`config.mk`:
```
export PLATFORM = asap7
export DESIGN_NAME = multicycle_controller
export DESIGN_NICKNAME = d
export VERILOG_FILES = /design/src/rtl/ctrl_pkg.sv /design/src/rtl/mem_wait_timer.sv /design/src/rtl/multicycle_controller.sv
export SDC_FILE = /design/constraint.sdc
export NUM_CORES = 1
export LEC_CHECK = 0
export BUFFER_PORTS_ARGS = -buffer_cell BUFx3_ASAP7_75t_R
export CORE_MARGIN = 1
export CORE_UTILIZATION = 44
export CORNER = BC
export CTS_CLUSTER_SIZE = 28
export DETAILED_ROUTE_END_ITERATION = 8
export GPL_ROUTABILITY_DRIVEN = 1
export PLACE_DENSITY = 0.67
export SYNTH_ARGS = -nofsm -noshare
export SYNTH_HDL_FRONTEND = slang
export SYNTH_SLANG_ARGS = --single-unit
```
`constraint.sdc`:
```
# times in ps, capacitances in fF
create_clock -name clk -period 310 [get_ports clk]
set_input_delay 0 -clock clk [delete_from_list [all_inputs] [get_ports clk]]
set_output_delay 0 -clock clk [all_outputs]
set_load 10 [all_outputs]
```
`src/rtl/ctrl_pkg.sv`:
```
// Shared types and encodings for the multi-cycle RV32I control FSM.
// Latency: none (types and pure functions only).
// Backpressure: not applicable.
package ctrl_pkg;

  typedef enum logic [2:0] {
    S_IDLE   = 3'd0,
    S_FETCH  = 3'd1,
    S_DECODE = 3'd2,
    S_EXEC   = 3'd3,
    S_MEM    = 3'd4,
    S_WB     = 3'd5,
    S_HALT   = 3'd6
  } state_t;

  // Supported major opcodes
  localparam logic [6:0] OP_R      = 7'b0110011;
  localparam logic [6:0] OP_LOAD   = 7'b0000011;
  localparam logic [6:0] OP_IMM    = 7'b0010011;
  localparam logic [6:0] OP_STORE  = 7'b0100011;
  localparam logic [6:0] OP_BRANCH = 7'b1100011;
  localparam logic [6:0] OP_JAL    = 7'b1101111;
  localparam logic [6:0] OP_LUI    = 7'b0110111;
  localparam logic [6:0] OP_AUIPC  = 7'b0010111;

  // pc_src encodings
  localparam logic [1:0] PC_PLUS4 = 2'b00;
  localparam logic [1:0] PC_IMM   = 2'b01;

  // wb_sel encodings
  localparam logic [1:0] WB_ALU = 2'b00;
  localparam logic [1:0] WB_MEM = 2'b01;
  localparam logic [1:0] WB_PC4 = 2'b10;
  localparam logic [1:0] WB_IMM = 2'b11;

  // alu_op encodings that the FSM forces itself
  localparam logic [3:0] ALU_ADD = 4'b0000;
  localparam logic [3:0] ALU_SUB = 4'b0001;

  // JALR, SYSTEM and anything unknown fall through to illegal
  function automatic logic op_supported(input logic [6:0] op);
    case (op)
      OP_R, OP_LOAD, OP_IMM, OP_STORE,
      OP_BRANCH, OP_JAL, OP_LUI, OP_AUIPC: return 1'b1;
      default:                             return 1'b0;
    endcase
  endfunction

  // Immediate ALU ops only honour instr[30] for the shift-right pair (funct3=101);
  // for every other funct3 that bit is immediate data, not an opcode modifier.
  function automatic logic [3:0] imm_alu_op(input logic [3:0] fn);
    return {fn[3:1], (fn[3:1] == 3'b101) ? fn[0] : 1'b0};
  endfunction

endpackage

```
`src/rtl/mem_wait_timer.sv`:
```
// Counts memory wait cycles and flags the cycle on which the wait budget runs out.
// Latency: expired is combinational in the TIMEOUT-th consecutive wait cycle.
// Backpressure: none; clr wins over cnt_en, TIMEOUT=0 never expires.
module mem_wait_timer #(
  parameter int TIMEOUT = 255
) (
  input  logic clk,
  input  logic rst_n,
  input  logic clr,
  input  logic cnt_en,
  output logic expired
);

  localparam int W = (TIMEOUT < 2) ? 1 : $clog2(TIMEOUT);
  localparam logic [W-1:0] LAST = W'(TIMEOUT - 1);

  logic [W-1:0] cnt;

  // Wait-cycle counter: cleared between requests and on every completion
  always_ff @(posedge clk or negedge rst_n) begin
    if (!rst_n) begin
      cnt <= '0;
    end else if (clr) begin
      cnt <= '0;
    end else if (cnt_en && (TIMEOUT != 0)) begin
      cnt <= cnt + 1'b1;
    end
  end

  // cnt already holds TIMEOUT-1 completed waits, so this wait is the last allowed
  assign expired = (TIMEOUT != 0) && cnt_en && (cnt == LAST);

endmodule

```
`src/rtl/multicycle_controller.sv`:
```
// Multi-cycle RV32I control FSM: fetch, decode, execute, memory, write-back.
// Latency: branch 3, ALU/lui/auipc/jal/store 4, load 5 cycles plus memory waits.
// Backpressure: mem_req holds until mem_ready; wait overrun halts with fault.
module multicycle_controller
  import ctrl_pkg::*;
#(
  parameter int CNT_W   = 32,
  parameter int TIMEOUT = 255
) (
  input  logic             clk,
  input  logic             rst_n,
  input  logic             run,
  input  logic [6:0]       opcode,
  input  logic [3:0]       func,
  input  logic             branch_taken,
  input  logic             mem_ready,
  output logic             mem_req,
  output logic             mem_we,
  output logic             mem_sel_data,
  output logic             ir_we,
  output logic             pc_we,
  output logic [1:0]       pc_src,
  output logic             alu_src_a,
  output logic             alu_src_b,
  output logic [3:0]       alu_op,
  output logic             rf_we,
  output logic [1:0]       wb_sel,
  output logic             illegal,
  output logic             fault,
  output logic [CNT_W-1:0] instret,
  output logic [2:0]       state
);

  state_t           state_q;
  logic [6:0]       op_q;
  logic [3:0]       func_q;
  logic             illegal_q;
  logic             fault_q;
  logic [CNT_W-1:0] instret_q;

  logic wait_clr;
  logic wait_cnt_en;
  logic wait_expired;

  // Instruction class of the decoded (registered) opcode
  logic is_r, is_imm, is_load, is_store, is_branch, is_jal, is_lui, is_auipc;
  assign is_r      = (op_q == OP_R);
  assign is_imm    = (op_q == OP_IMM);
  assign is_load   = (op_q == OP_LOAD);
  assign is_store  = (op_q == OP_STORE);
  assign is_branch = (op_q == OP_BRANCH);
  assign is_jal    = (op_q == OP_JAL);
  assign is_lui    = (op_q == OP_LUI);
  assign is_auipc  = (op_q == OP_AUIPC);

  // Counter is held at zero outside the two memory states, so every entry starts fresh
  assign wait_clr    = !((state_q == S_FETCH) || (state_q == S_MEM)) || mem_ready;
  assign wait_cnt_en = mem_req && !mem_ready;

  mem_wait_timer #(
    .TIMEOUT (TIMEOUT)
  ) u_wait (
    .clk     (clk),
    .rst_n   (rst_n),
    .clr     (wait_clr),
    .cnt_en  (wait_cnt_en),
    .expired (wait_expired)
  );

  // State sequencing, decode capture, sticky flags and retirement count
  always_ff @(posedge clk or negedge rst_n) begin
    if (!rst_n) begin
      state_q   <= S_IDLE;
      op_q      <= '0;
      func_q    <= '0;
      illegal_q <= 1'b0;
      fault_q   <= 1'b0;
      instret_q <= '0;
    end else begin
      if (pc_we) begin
        instret_q <= instret_q + CNT_W'(1);
      end
      case (state_q)
        S_IDLE: begin
          if (run) state_q <= S_FETCH;
        end
        S_FETCH: begin
          if (mem_ready) begin
            state_q <= S_DECODE;
          end else if (wait_expired) begin
            state_q <= S_HALT;
            fault_q <= 1'b1;
          end
        end
        S_DECODE: begin
          op_q   <= opcode;
          func_q <= func;
          if (op_supported(opcode)) begin
            state_q <= S_EXEC;
          end else begin
            state_q   <= S_HALT;
            illegal_q <= 1'b1;
          end
        end
        S_EXEC: begin
          if (is_load || is_store) state_q <= S_MEM;
          else if (is_branch)      state_q <= run ? S_FETCH : S_IDLE;
          else                     state_q <= S_WB;
        end
        S_MEM: begin
          if (mem_ready) begin
            if (is_store) state_q <= run ? S_FETCH : S_IDLE;
            else          state_q <= S_WB;
          end else if (wait_expired) begin
            state_q <= S_HALT;
            fault_q <= 1'b1;
          end
        end
        S_WB: begin
          state_q <= run ? S_FETCH : S_IDLE;
        end
        S_HALT: begin
          state_q <= S_HALT;
        end
        default: begin
          state_q <= S_IDLE;
        end
      endcase
    end
  end

  // Datapath strobes decoded from state and decoded class; ready/taken gate same-cycle
  always_comb begin
    mem_req      = 1'b0;
    mem_we       = 1'b0;
    mem_sel_data = 1'b0;
    ir_we        = 1'b0;
    pc_we        = 1'b0;
    pc_src       = PC_PLUS4;
    alu_src_a    = 1'b0;
    alu_src_b    = 1'b0;
    alu_op       = ALU_ADD;
    rf_we        = 1'b0;
    wb_sel       = WB_ALU;
    case (state_q)
      S_FETCH: begin
        mem_req = 1'b1;
        ir_we   = mem_ready;
      end
      S_EXEC: begin
        if (is_r) begin
          alu_op = func_q;
        end else if (is_imm) begin
          alu_src_b = 1'b1;
          alu_op    = imm_alu_op(func_q);
        end else if (is_load || is_store) begin
          alu_src_b = 1'b1;
          alu_op    = ALU_ADD;
        end else if (is_auipc) begin
          alu_src_a = 1'b1;
          alu_src_b = 1'b1;
          alu_op    = ALU_ADD;
        end else if (is_branch) begin
          alu_op = ALU_SUB;
          pc_we  = 1'b1;
          pc_src = branch_taken ? PC_IMM : PC_PLUS4;
        end
      end
      S_MEM: begin
        mem_req      = 1'b1;
        mem_sel_data = 1'b1;
        mem_we       = is_store;
        if (mem_ready && is_store) begin
          pc_we  = 1'b1;
          pc_src = PC_PLUS4;
        end
      end
      S_WB: begin
        rf_we = 1'b1;
        pc_we = 1'b1;
        if (is_load) begin
          wb_sel = WB_MEM;
        end else if (is_jal) begin
          wb_sel = WB_PC4;
          pc_src = PC_IMM;
        end else if (is_lui) begin
          wb_sel = WB_IMM;
        end
      end
      default: begin
      end
    endcase
  end

  assign illegal = illegal_q;
  assign fault   = fault_q;
  assign instret = instret_q;
  assign state   = state_q;

endmodule

```
# == After elaboration in Yosys (flattened, before gate mapping) ==
# Index checks and enable logic that the tools add are counted.
# word_totals
reg_bits,56
inputBits,16
# classes
add_sub_neg,2
eq_ne,25
reduce_logical,14
n_bitwise,2
mux,55
# op_table
op,count
7-bit by 6-bit == test with 1-bit output (second input constant),6
1-bit two-way mux,35
32-bit by 1-bit adder with 32-bit output (second input constant),1
7-bit by 5-bit == test with 1-bit output (second input constant),4
7-bit == test (second input constant),4
3-bit two-way mux,8
3-bit one-hot mux with 7 select lines,1
8-bit two-way mux,2
7-bit by 2-bit == test with 1-bit output (second input constant),2
3-bit == test (second input constant),4
4-bit two-way mux,3
8-bit by 1-bit adder with 8-bit output (second input constant),1
8-bit == test (second input constant),1
2-bit two-way mux,4
8-bit OR reduction,1
3-bit by 2-bit == test with 1-bit output (second input constant),2
3-bit by 1-bit == test with 1-bit output (second input constant),1
1-bit logical AND,3
3-bit zero test,1
1-bit logical OR,3
1-bit one-hot mux with 3 select lines,1
3-bit AND reduction,1
1-bit zero test,2
2-bit inequality test (second input constant),1
5 further kinds,6

# == Logic depth before layout (Yosys ltp) ==
# Gate-level depths: netlist of run 1.
# depth
ltp_word,8
mapped_depth,8
depth_no_buf,7

# == Cells and area by module ==
# From an unflattened synthesis of run 1, not the netlist that was laid out.
# hier_totals
cells_unflattened,346
area_unflattened_um2,48.070
# by_module_without_submodules
module,area_each_um2,cells_each,n_inst,seq_area_each_um2
multicycle_controller,42.136,306,1,18.196
mem_wait_timer,5.934,40,1,3.033

# == Least setup slack after synthesis of run 1 ==
# Ideal clock, no wire load.
# synth_timing
path_kind,register -> register
start,register state_q[2] (netlist: state[2])
end,register instret_q[10] (netlist: instret[10])
synth_period_minus_slack_ps,280.4
path_stages_with_launch,9
t_arrival_ps,265.6
setup_time_ps,14.8
path_slack_ps,29.6
path_cell_list,DFFASRHQNx1 INVx2 AND3x1 BUFx2 AND4x1 NOR3x1 BUFx2 OR5x1 XNOR2x2
# synth_between
elab_chain_cells,2
word_cells_on_any_way,4
# synth_lines
element,line,rtl
"start, declared",multicycle_controller.sv:34,state_t state_q;
"start signal, assigned",multicycle_controller.sv:107,else if (is_branch) state_q <= run ? S_FETCH : S_IDLE;
"start signal, assigned",multicycle_controller.sv:112,if (is_store) state_q <= run ? S_FETCH : S_IDLE;
"start signal, assigned",multicycle_controller.sv:120,state_q <= run ? S_FETCH : S_IDLE;
3-bit == test or 3-bit by 2-bit == test with 1-bit output (tied branches),multicycle_controller.sv:145,case (state_q)
1-bit one-hot mux with 3 select lines *,multicycle_controller.sv:145,
"end signal, assigned",multicycle_controller.sv:81,instret_q <= instret_q + CNT_W'(1);
"end, declared",multicycle_controller.sv:39,logic [CNT_W-1:0] instret_q;
# Every way passes the cells marked *; elsewhere a longest branch is shown, timed or not.
# A chain may end at the register's enable or synchronous reset.

# == Final worst setup path of run 1 ==
# layout_timing
start,register op_q[0]
end,output pc_we
# layout_between
elab_chain_cells,7
word_cells_on_any_way,15
# layout_lines
element,line,rtl
"start, declared",multicycle_controller.sv:35,logic [6:0] op_q;
"start signal, assigned",multicycle_controller.sv:96,op_q <= opcode;
7-bit == test,multicycle_controller.sv:51,assign is_branch = (op_q == OP_BRANCH);
1-bit two-way mux,multicycle_controller.sv:163,end else if (is_branch) begin
1-bit two-way mux,multicycle_controller.sv:159,end else if (is_auipc) begin
1-bit two-way mux,multicycle_controller.sv:156,end else if (is_load || is_store) begin
1-bit two-way mux,multicycle_controller.sv:153,end else if (is_imm) begin
1-bit two-way mux,multicycle_controller.sv:151,if (is_r) begin
1-bit one-hot mux with 3 select lines *,multicycle_controller.sv:145,
"end, declared",multicycle_controller.sv:21,"output logic pc_we,"
# Marked as above.

==> results of run 1 <==
==> cell usage after synthesis <==
master	count	area [um^2]
NAND2x1	7	0.612
OR5x1	8	0.933
OR2x2	5	0.437
AND2x2	16	1.40
OR3x1	23	2.01
AO32x1	2	0.233
DFFASRHQNx1	56	21.2
INVx1	47	2.06
BUFx3	1	0.0875
XOR2x2	2	0.321
OR4x1	25	2.55
OA21x2	1	0.102
BUFx2	9	0.656
XNOR2x1	1	0.175
TIELOx1	1	0.0437
OAI21x1	5	0.583
OA211x2	3	0.350
XNOR2x2	27	4.33
AO221x1	2	0.292
AO21x1	19	1.66
TIEHIx1	1	0.0437
AND3x1	17	1.49
NOR3x1	1	0.160
AND4x1	4	0.408
AOI21x1	1	0.117
NOR2x1	14	1.22
AOI22x1	1	0.146
INVx2	2	0.117
AND5x1	4	0.467
==> power breakdown <==
group	switching [W]	internal, W	total [W]
Combinational	0.000267	0.000188	0.000455
Sequential	0.0000651	0.000265	0.000330
Clock	0.0000933	0.0000304	0.000124
==> state kept, by name, summed over array words and instances, names as in the netlist <==
signal	flops
state	3
instret	32
illegal	1
op_q	7
u_wait.cnt	8
fault	1
func_q	4
==> cell type report <==
type | count | area [um^2]
fillers | 525 | 39.1
inverters | 49 | 2.17
clock inverters | 3 | 0.277
clock buffers | 5 | 0.365
tie cells | 57 | 2.49
well taps | 72 | 2.10
repair buffers | 114 | 9.35
multi-input cells | 188 | 20.0
flip-flops and latches | 56 | 21.2
==> logic make-up (layout without fill, tap and decap cells) <==
logic type / count (synthesis) / in the layout / share of synthesized area, %
AND/OR/NAND/NOR: 124 / 124 / 26.4
AO/OA/AOI/OAI: 34 / 34 / 7.88
buffers and inverters: 59 / 171 / 6.59
XOR/XNOR: 30 / 30 / 10.9
flip-flops: 56 / 56 / 48.0
other: 2 / 57 / 0.198
==> metal layers <==
layer / vias to the layer above / wire length [um] / GRT usage (%)
M2: 1856 / 330 / 17.3
M7: - / 0 / 0
M4: 38 / 81 / 2.09
M1: 1307 / - / -
M3: 202 / 421 / 14.7
M6: 0 / 0 / 0
M5: 0 / 28 / 2.16
==> worst register-to-register path, stage by stage, from the launching register on <==
cell	delay, ps
DFFASRHQNx1	57
NOR2x1	23
AND5x1	43
AND4x1	29
NOR3x1	14
BUFx3	28
OR5x1	53
XNOR2x2	22
==> final timing paths <==
check	from	endpoint	depth (start not counted)
worst max-delay path	op_q[0]	pc_we	7
worst min-delay path	rst_n	instret[26]	3
worst max register to register	op_q[0]	instret[23]	7
worst min register to register	instret[27]	instret[27]	2
max in group asynchronous	rst_n	state[0]	3
min in group clk	opcode[4]	op_q[4]	5
==> repair_timing <==
| item | in CTS | in global routing |
|---|---|---|
| resized for setup | 0 | 0 |
| hold buffers | 42 | 1 |
| setup endpoints to repair | 0 | 0 |
| endpoints found under the hold margin | 78 | 1 |
==> metrics by stage <==
step / total power [W] / hold WS [ps] / instances / utilization [%] / cell area, um^2
after global placement: 0.000759 / 13.8 / 493 / 55.8 / 54.2
after detailed placement: 0.000763 / 14.1 / 493 / 55.8 / 54.2
after global routing: 0.000942 / 1.50 / 544 / 59.7 / 58.0
after CTS: 0.000912 / 0.497 / 543 / 59.6 / 57.9
after floorplan: 0.000678 / -16.9 / 360 / - / 46.6
final: 0.000909 / 2.65 / 544 / 59.7 / 58.0
==> reports/metrics.yaml, run 1 <==
cts:
  h-tree-depth: 2
  cts_buffers: 5
  cts.path.max_buffers: 2
  root_buffer: "BUFx2"
  post-cts-setup-buffers: 0
  clkSlewWorstSetupHoldPaths_ps: 42
  cts_tree: "built"
  clkLatencyLatePin_ps: 47
  cts_sinks: 56
finish:
  antenna_cells: 0
  nets: 487
  mostFrequentLayoutCell: "BUFx3"
  syn2layout_area_growth_pct: 31.1
  drive_gt1_share_pct: 37.7
  final_cell_mix: "BUFx3 (71), DFFASRHQNx1 (56), TIEHIx1 (56), BUFx2 (48), INVx1 (47)"
critical_path:
  cp-start-kind: "flip-flop"
  crit_fanout: 32
  end_kind: "output port"
  path_cells: "NOR2x1 -> AND5x1 -> AND4x1 -> NOR3x1 -> BUFx3 -> INVx1 -> BUFx3"
  slowest_delay_ps: 57
  cp_num_buf_inv: 3
  crit_type: "flip-flop to output port"
  cp.required_ps: 310
  worst_path_most_repeated_cell: "BUFx3"
  crit_family: "simple AND/OR/NAND/NOR gates"
  critPathSlowestCell: "DFFASRHQNx1"
  worstPathArrival_ps: 284
  reg2reg_slack_ps: 29
drt:
  firstDrtPassIters: 3
  drtIter0Drc: 73
  post_drt_via_cell_ratio: 6.26
  post_drt_wl_per_cell_um: 1.58
  vias: 3403
  routed_wl_um: 862
  route.detailed.drc: 0
  antenna_left: 0
die:
  dieArea_um2: 145
  start_util_pct: 45.6
  io_pins: 69
  die_h_um: 12.0
  core_area_um2: 97.1
  fp.dieW_um: 12.0
  fp-row-count: 36
synth:
  synth_area_um2: 44.2
  post_synth.cell_area_avg_um2: 0.145
  synth_cell_types: 29
  seq_area_frac_synth_pct: 48.0
  netlist_instances: 305
  ys.warnings.count: 1
  ys_seq_elements: 56
timing:
  setup_ws_ps: 26.1
  setup_viol: 0
  fin_tns_setup_ps: 0
  worst_slew_pin_slew_ps: 187
  timing.final.crit_share_pct: 91.6
  rsz0062_at_grt: "no"
  final-max-slew-violation-count: 0
  max_freq_mhz: 3520
  slew_headroom_pct: 41.7
  layout_min_cycle_time_ps: 284
  fin_worst_skew_ps: 6.83
  hold_viol_final: 0
global_routing:
  grt_max_degree: 57
  grt_use_total_pct: 7.41
  grt_pass1_vias: 3196
  grt_pass1_wl_mm: 1.47
  overflow: 0
power_and_ir_drop:
  power.leakage_nw: 30.5
  ir_drop_mv: 5.27
  p_per_area_nw_per_um2: 15700
min_path:
  hold_path.class: "input pin to asynchronous set/reset pin"
placement:
  gp_congestion: 0.516
  post-place-ws_ps: 36.0
  portBuffers: 67
  hpwl_um: 633
run:
  drv_cap: 0
run_status:
  status: "complete, no violations"
Power figures use the tool's default switching activity.
==> run 2: changes to the inputs <==
--- a/config.mk
+++ b/config.mk
@@ -6,13 +6,14 @@
 export NUM_CORES = 1
 export LEC_CHECK = 0
 export BUFFER_PORTS_ARGS = -buffer_cell BUFx3_ASAP7_75t_R
+export CORE_ASPECT_RATIO = 0.75
 export CORE_MARGIN = 1
 export CORE_UTILIZATION = 44
 export CORNER = BC
 export CTS_CLUSTER_SIZE = 28
 export DETAILED_ROUTE_END_ITERATION = 8
 export GPL_ROUTABILITY_DRIVEN = 1
-export PLACE_DENSITY = 0.67
+export PLACE_DENSITY_LB_ADDON = 0.1
 export SYNTH_ARGS = -nofsm -noshare
 export SYNTH_HDL_FRONTEND = slang
 export SYNTH_SLANG_ARGS = --single-unit
==> reports/metrics.yaml, run 2 (same netlist as run 1, synthesis figures left out) <==
run_status:
  status: "complete, no violations"  # unchanged
run:
  drv_cap: 0  # unchanged
cts:
  cts.path.max_buffers: 2  # unchanged
  post-cts-setup-buffers: 0  # unchanged
  cts_sinks: 56  # unchanged
  h-tree-depth: 2  # unchanged
  cts-resized-gates: 0  # unchanged
  cts_buffers: 5  # unchanged
  clkLatencyLatePin_ps: 44  # was 47 ps
  root_buffer: "BUFx4"  # was BUFx2
  cts_tree: "built"  # unchanged
  postCtsHoldBufs: 32  # was 42
  clkSlewWorstSetupHoldPaths_ps: 22  # was 42 ps
critical_path:
  worst_path_most_repeated_cell: "INVx1"  # was BUFx3
  critPathLaunch: "state[0]"  # was op_q[0]
  crit_type: "flip-flop to output port"  # unchanged
  crit_family: "buffers and inverters"  # was simple AND/OR/NAND/NOR gates
  worstReg2RegStart: "instret[0]"  # was op_q[0]
  worstPathArrival_ps: 285  # was 284 ps
  slowest_delay_ps: 59  # was 57 ps
  cp-start-kind: "flip-flop"  # unchanged
  end_kind: "output port"  # unchanged
  critPathSlowestCell: "DFFASRHQNx1"  # unchanged
  crit_fanout: 32  # unchanged
  cp.required_ps: 310  # about the same
  path_cells: "INVx1 -> AND3x1 -> AND5x1 -> NOR3x1 -> BUFx6f -> INVx1 -> BUFx3"  # was NOR2x1 -> AND5x1 -> AND4x1 -> NOR3x1 -> BUFx3 -> INVx1 -> BUFx3
  cp_num_buf_inv: 4  # was 3
finish:
  final_cell_mix: "BUFx3 (68), DFFASRHQNx1 (56), TIEHIx1 (56), INVx1 (47), BUFx2 (34)"  # was BUFx3 (71), DFFASRHQNx1 (56), TIEHIx1 (56), BUFx2 (48), INVx1 (47)
  antenna_cells: 0  # unchanged
  drive_gt1_share_pct: 35.9  # was 37.7%
  mostFrequentLayoutCell: "BUFx3"  # unchanged
  syn2layout_area_growth_pct: 28.8  # was 31.1%
  nets: 474  # was 487
  instances_no_fill: 521  # was 544
  largest_register_ffs: 32  # unchanged
timing:
  rsz0062_at_grt: "no"  # unchanged
  max_freq_mhz: 3510  # was 3520 MHz
  worst_slew_pin_slew_ps: 201  # was 187 ps
  timing.final.crit_share_pct: 92.0  # was 91.6%
  final-max-slew-violation-count: 0  # unchanged
  hold_viol_final: 0  # unchanged
  setup_ws_ps: 24.7  # was 26.1 ps
  fin_tns_setup_ps: 0  # unchanged
  fin_worst_skew_ps: 3.17  # was 6.83 ps
  slew_headroom_pct: 37.3  # was 41.7%
  setup_viol: 0  # unchanged
  layout_min_cycle_time_ps: 285  # was 284 ps
power_and_ir_drop:
  p_per_area_nw_per_um2: 16100  # was 15700 nW/um^2
  ir_drop_mv: 3.21  # was 5.27 mV
  power.leakage_nw: 30.1  # was 30.5 nW
min_path:
  hp-start: "mem_ready"
  hold_path.class: "input pin to flip-flop"  # was input pin to asynchronous set/reset pin
drt:
  post_drt_wl_per_cell_um: 1.64  # was 1.58 um
  wl_m2_um: 353  # was 330 um
  route.detailed.drc: 0  # unchanged
  dr_wl_m4_um: 74  # was 81 um
  post_drt_via_cell_ratio: 6.40  # was 6.26
  vias: 3333  # was 3403
  drtIter0Drc: 107  # was 73
  firstDrtPassIters: 3  # unchanged
  antenna_left: 0  # unchanged
  dr_wl_m3_um: 382  # was 421 um
  routed_wl_um: 855  # was 862 um
global_routing:
  grt_use_total_pct: 7.58  # was 7.41%
  grt_pass1_vias: 3124  # was 3196
  grt_max_degree: 57  # unchanged
  grt_pass1_wl_mm: 1.42  # was 1.47 mm
  overflow: 0  # unchanged
die:
  fp-row-count: 31  # was 36
  start_util_pct: 45.9  # was 45.6%
  io_pins: 69  # unchanged
  fp.dieW_um: 13.6  # was 12.0 um
  core_area_um2: 96.3  # was 97.1 um^2
  dieArea_um2: 145  # about the same
  die_h_um: 10.7  # was 12.0 um
placement:
  dp.cells: 481  # was 493
  post-place-ws_ps: 40.1  # was 36.0 ps
  gp_congestion: 0.529  # was 0.516
  portBuffers: 67  # unchanged
  hpwl_um: 634  # was 633 um
==> run 2: final cells by class <==
cell class	instances	area, um^2
Tap cell	62	1.81
Sequential cell	56	21.2
Inverter	49	2.17
Tie cell	57	2.49
Multi-Input combinational cell	188	20.0
Fill cell	523	39.3
Clock buffer	8	0.831
Timing Repair Buffer	101	8.43
==> run 2: worst reg2reg max path, delay by kind of cell, from the launching register on <==
kind | cells | stage delay, ps
and+or+nand+nor | 5 | 191
DFF | 1 | 52
xor gates and xnor gates | 1 | 21
==> run 2: power breakdown <==
part           internal, W  switching, W  total, W  leakage, nW
clock            0.0000617     0.0000814  0.000143        0.620
sequential        0.000265     0.0000658  0.000330         5.98
combinational     0.000180      0.000264  0.000444         23.5
==> run 2: final timing paths <==
path | slack (ps) | cells past startpoint | end
max reg2reg | 35 | 6 | instret[29]
min in group asynchronous | 4 | 3 | op_q[0]
min | 2 | 5 | u_wait.cnt[0]
max in group asynchronous | 259 | 3 | instret[31]
min reg2reg | 47 | 2 | instret[27]
max | 25 | 7 | pc_we
==> run 2: metrics by stage <==
stage	total power (W)	util, %	area, um^2	hold WS [ps]
after detailed placement	0.000758	55.9	53.8	14.1
final	0.000918	59.2	57.0	2.04
after floorplan	0.000678	-	46.6	-16.9
after global routing	0.000949	59.2	57.0	0.428
after global placement	0.000756	55.9	53.8	13.9
after CTS	0.000920	59.2	57.0	0.418
==> run 2: layer usage <==
layer	vias to the layer above	track usage, %	part of all wire [%]
M6	0	0	0
M3	186	13.6	45
M5	0	2.76	5.1
M2	1811	18.4	41
M7	-	0	0
M1	1282	-	-
M4	54	2.73	8.7
==> run 3: changes to the inputs <==
--- a/config.mk
+++ b/config.mk
@@ -10,10 +10,14 @@
 export CORE_MARGIN = 1
 export CORE_UTILIZATION = 44
 export CORNER = BC
+export CTS_CLUSTER_DIAMETER = 15
 export CTS_CLUSTER_SIZE = 28
 export DETAILED_ROUTE_END_ITERATION = 8
 export GPL_ROUTABILITY_DRIVEN = 1
 export PLACE_DENSITY_LB_ADDON = 0.1
+export SKIP_LAST_GASP = 1
 export SYNTH_ARGS = -nofsm -noshare
 export SYNTH_HDL_FRONTEND = slang
+export SYNTH_HIERARCHICAL = 1
+export SYNTH_MINIMUM_KEEP_SIZE = 0
 export SYNTH_SLANG_ARGS = --single-unit
==> reports/metrics.yaml, run 3 <==
drt:
  vias: 3635  # was 3333
  firstDrtPassIters: 2  # was 3
  post_drt_via_cell_ratio: 6.40  # about the same
  routed_wl_um: 961  # was 855 um
  route.detailed.drc: 0  # unchanged
  antenna_left: 0  # unchanged
  drtIter0Drc: 66  # was 107
  post_drt_wl_per_cell_um: 1.69  # was 1.64 um
global_routing:
  grt_use_total_pct: 7.89  # was 7.58%
  grt_pass1_vias: 3347  # was 3124
  grt_max_degree: 57  # unchanged
  grt_pass1_wl_mm: 1.62  # was 1.42 mm
  overflow: 0  # unchanged
timing:
  final-max-slew-violation-count: 0  # unchanged
  worst_slew_pin_slew_ps: 213  # was 201 ps
  setup_ws_ps: 19.6  # was 24.7 ps
  timing.final.crit_share_pct: 93.7  # was 92.0%
  fin_worst_skew_ps: 2.94  # was 3.17 ps
  layout_min_cycle_time_ps: 290  # was 285 ps
  fin_tns_setup_ps: 0  # unchanged
  slew_headroom_pct: 33.3  # was 37.3%
  setup_viol: 0  # unchanged
  rsz0062_at_grt: "no"  # unchanged
  max_freq_mhz: 3440  # was 3510 MHz
  hold_viol_final: 0  # unchanged
critical_path:
  worstPathArrival_ps: 323  # was 285 ps
  r2r_cells: 12  # was 6
  crit_type: "flip-flop to flip-flop"  # was flip-flop to output port
  crit_fanout: 8  # was 32
  reg2reg_slack_ps: 20  # was 35 ps
  critPathLaunch: "state[0]"  # unchanged
  cp-start-kind: "flip-flop"  # unchanged
  end_kind: "flip-flop"  # was output port
  worstReg2RegStart: "state[0]"  # was instret[0]
  worstReg2RegEnd: "state[1]"  # was instret[29]
  cp.required_ps: 343  # was 310 ps
cts:
  cts_sinks: 56  # unchanged
  root_buffer: "BUFx4"  # unchanged
  cts_tree: "built"  # unchanged
  h-tree-depth: 2  # unchanged
  cts.path.max_buffers: 2  # unchanged
  cts_buffers: 5  # unchanged
  clkSlewWorstSetupHoldPaths_ps: 22  # about the same
  clkLatencyLatePin_ps: 44  # about the same
synth:
  async_flop_share_pct: 100  # unchanged
  synth_top_area_cell: "DFFASRHQNx1"  # unchanged
  yosys-top-cells-count: "DFFASRHQNx1 (56), INVx1 (56), OR4x1 (28), NOR2x1 (25), OR3x1 (22)"  # was DFFASRHQNx1 (56), INVx1 (47), XNOR2x2 (27), OR4x1 (25), OR3x1 (23)
  synth_xor_xnor_area_share_pct: 10.9  # about the same
  ys.warnings.count: 33  # was 1
  synth-simple-area-share_pct: 27.3  # was 26.4%
  seq_area_frac_synth_pct: 44.2  # was 48.0%
  synth_area_leaders: "DFFASRHQNx1 (44%), XNOR2x2 (7.0%), OR4x1 (5.9%)"  # was DFFASRHQNx1 (48%), XNOR2x2 (9.8%), OR4x1 (5.8%)
  synth_top_area_share_pct: 44.2  # was 48.0%
  synth_comb_area_leader: "simple AND/OR/NAND/NOR gates"  # unchanged
  post_synth.cell_area_avg_um2: 0.139  # was 0.145 um^2
  netlist_instances: 346  # was 305
  ys.flop_type: "DFFASRHQNx1"  # unchanged
  synthAdderAreaFrac_pct: 0  # unchanged
  synth_area_um2: 48.1  # was 44.2 um^2
  ys_seq_elements: 56  # unchanged
  synth_cell_types: 35  # was 29
  synth_compound_area_share_pct: 8.67  # was 7.88%
die:
  fp-row-count: 33  # was 31
  io_pins: 69  # unchanged
  fp.dieW_um: 14.1  # was 13.6 um
  die_h_um: 11.1  # was 10.7 um
  dieArea_um2: 155  # was 145 um^2
  core_area_um2: 107  # was 96.3 um^2
  start_util_pct: 44.8  # was 45.9%
finish:
  nets: 517  # was 474
  postLayoutCoreUtil_pct: 56.6  # was 59.2%
  antenna_cells: 0  # unchanged
  syn2layout_area_growth_pct: 26.4  # was 28.8%
  final_cell_mix: "BUFx3 (71), INVx1 (56), DFFASRHQNx1 (56), TIEHIx1 (56), BUFx2 (40)"  # was BUFx3 (68), DFFASRHQNx1 (56), TIEHIx1 (56), INVx1 (47), BUFx2 (34)
  mostFrequentLayoutCell: "BUFx3"  # unchanged
  largest_register_ffs: 32  # unchanged
  drive_gt1_share_pct: 35.3  # was 35.9%
placement:
  hpwl_um: 695  # was 634 um
  gp_congestion: 0.527  # was 0.529
  post-place-ws_ps: 21.9  # was 40.1 ps
  portBuffers: 67  # unchanged
power_and_ir_drop:
  power.leakage_nw: 33.6  # was 30.1 nW
  ir_drop_mv: 4.05  # was 3.21 mV
  p_per_area_nw_per_um2: 16100  # about the same
min_path:
  holdPathStages: 5  # unchanged
  hp-start: "func[2]"  # was mem_ready
  holdPathEnd: "func_q[2]"  # was u_wait.cnt[0]
  hold_path.class: "input pin to flip-flop"  # unchanged
run_status:
  status: "complete, no violations"  # unchanged
run:
  drv_cap: 0  # unchanged
-- run 3: worst max path at each step --
stage / cells after the start / slack, ps / to
after detailed placement: 12 / 22 / state[1]
after CTS: 12 / 21 / state[1]
final: 12 / 20 / state[1]
after global placement: 12 / 26 / state[1]
after floorplan: 15 / 13 / state[1]
after global routing: 12 / 9 / state[1]
-- run 3: report_power, final --
part,leakage [nW],switching [W],internal [W]
logic,26.7,0.000290,0.000197
registers,6.30,0.0000664,0.000276
clock network,0.620,0.0000835,0.0000618
-- run 3: kinds of logic (layout without fill, tap and decap cells) --
kind of cell,Yosys count,count (layout)
AO/OA/AOI/OAI,41,41
XOR/XNOR,32,32
buffers and inverters,75,177
flip-flops,56,56
other,3,57
AND/OR/NAND/NOR,139,139
-- run 3: stage by stage --
| stage | cell area (um^2) | hold WS (ps) | power, W | std cells |
|---|---|---|---|---|
| finish | 60.7 | 0.852 | 0.000975 | 568 |
| global route | 60.7 | 0.0396 | 0.00101 | 568 |
| CTS | 60.7 | 0.0794 | 0.000978 | 568 |
| detailed placement | 57.1 | 14.0 | 0.000801 | 522 |
| global placement | 57.1 | 13.9 | 0.000798 | 522 |
| floorplan | 50.4 | -16.9 | 0.000729 | 400 |
-- run 3: critical path, stage by stage (launching register included) --
cell	delay [ps]
DFFASRHQNx1	66
AND2x2	27
OAI21x1	9
OR2x2	22
INVx1	14
INVx1	16
OR4x1	28
OR4x1	27
INVx1	10
INVx1	9
OR3x1	22
NAND2x1	7
AO32x1	19
-- run 3: area by class of cell --
type	instances	area, um^2
Inverter	60	2.73
Multi-Input combinational cell	212	22.6
Tie cell	57	2.49
Sequential cell	56	21.2
Clock buffer	8	0.831
Fill cell	627	46.6
Tap cell	66	1.92
Timing Repair Buffer	109	8.98
-- run 3: per-layer routing --
metal	part of all wire, %	track usage [%]	vias to the layer above	wire length (um)
M2	45	21.0	2004	432
M6	0	0	0	0
M7	0	0	-	0
M4	9.3	3.04	41	89
M5	3.3	1.99	0	32
M1	-	-	1390	-
M3	42	13.2	200	407
-- run 3: repair_timing --
| item | CTS | global route |
|---|---|---|
| setup buffers | 0 | 0 |
| hold endpoints to repair | 71 | 0 |
| gates resized for setup | 0 | 0 |
| hold buffers | 38 | 0 |
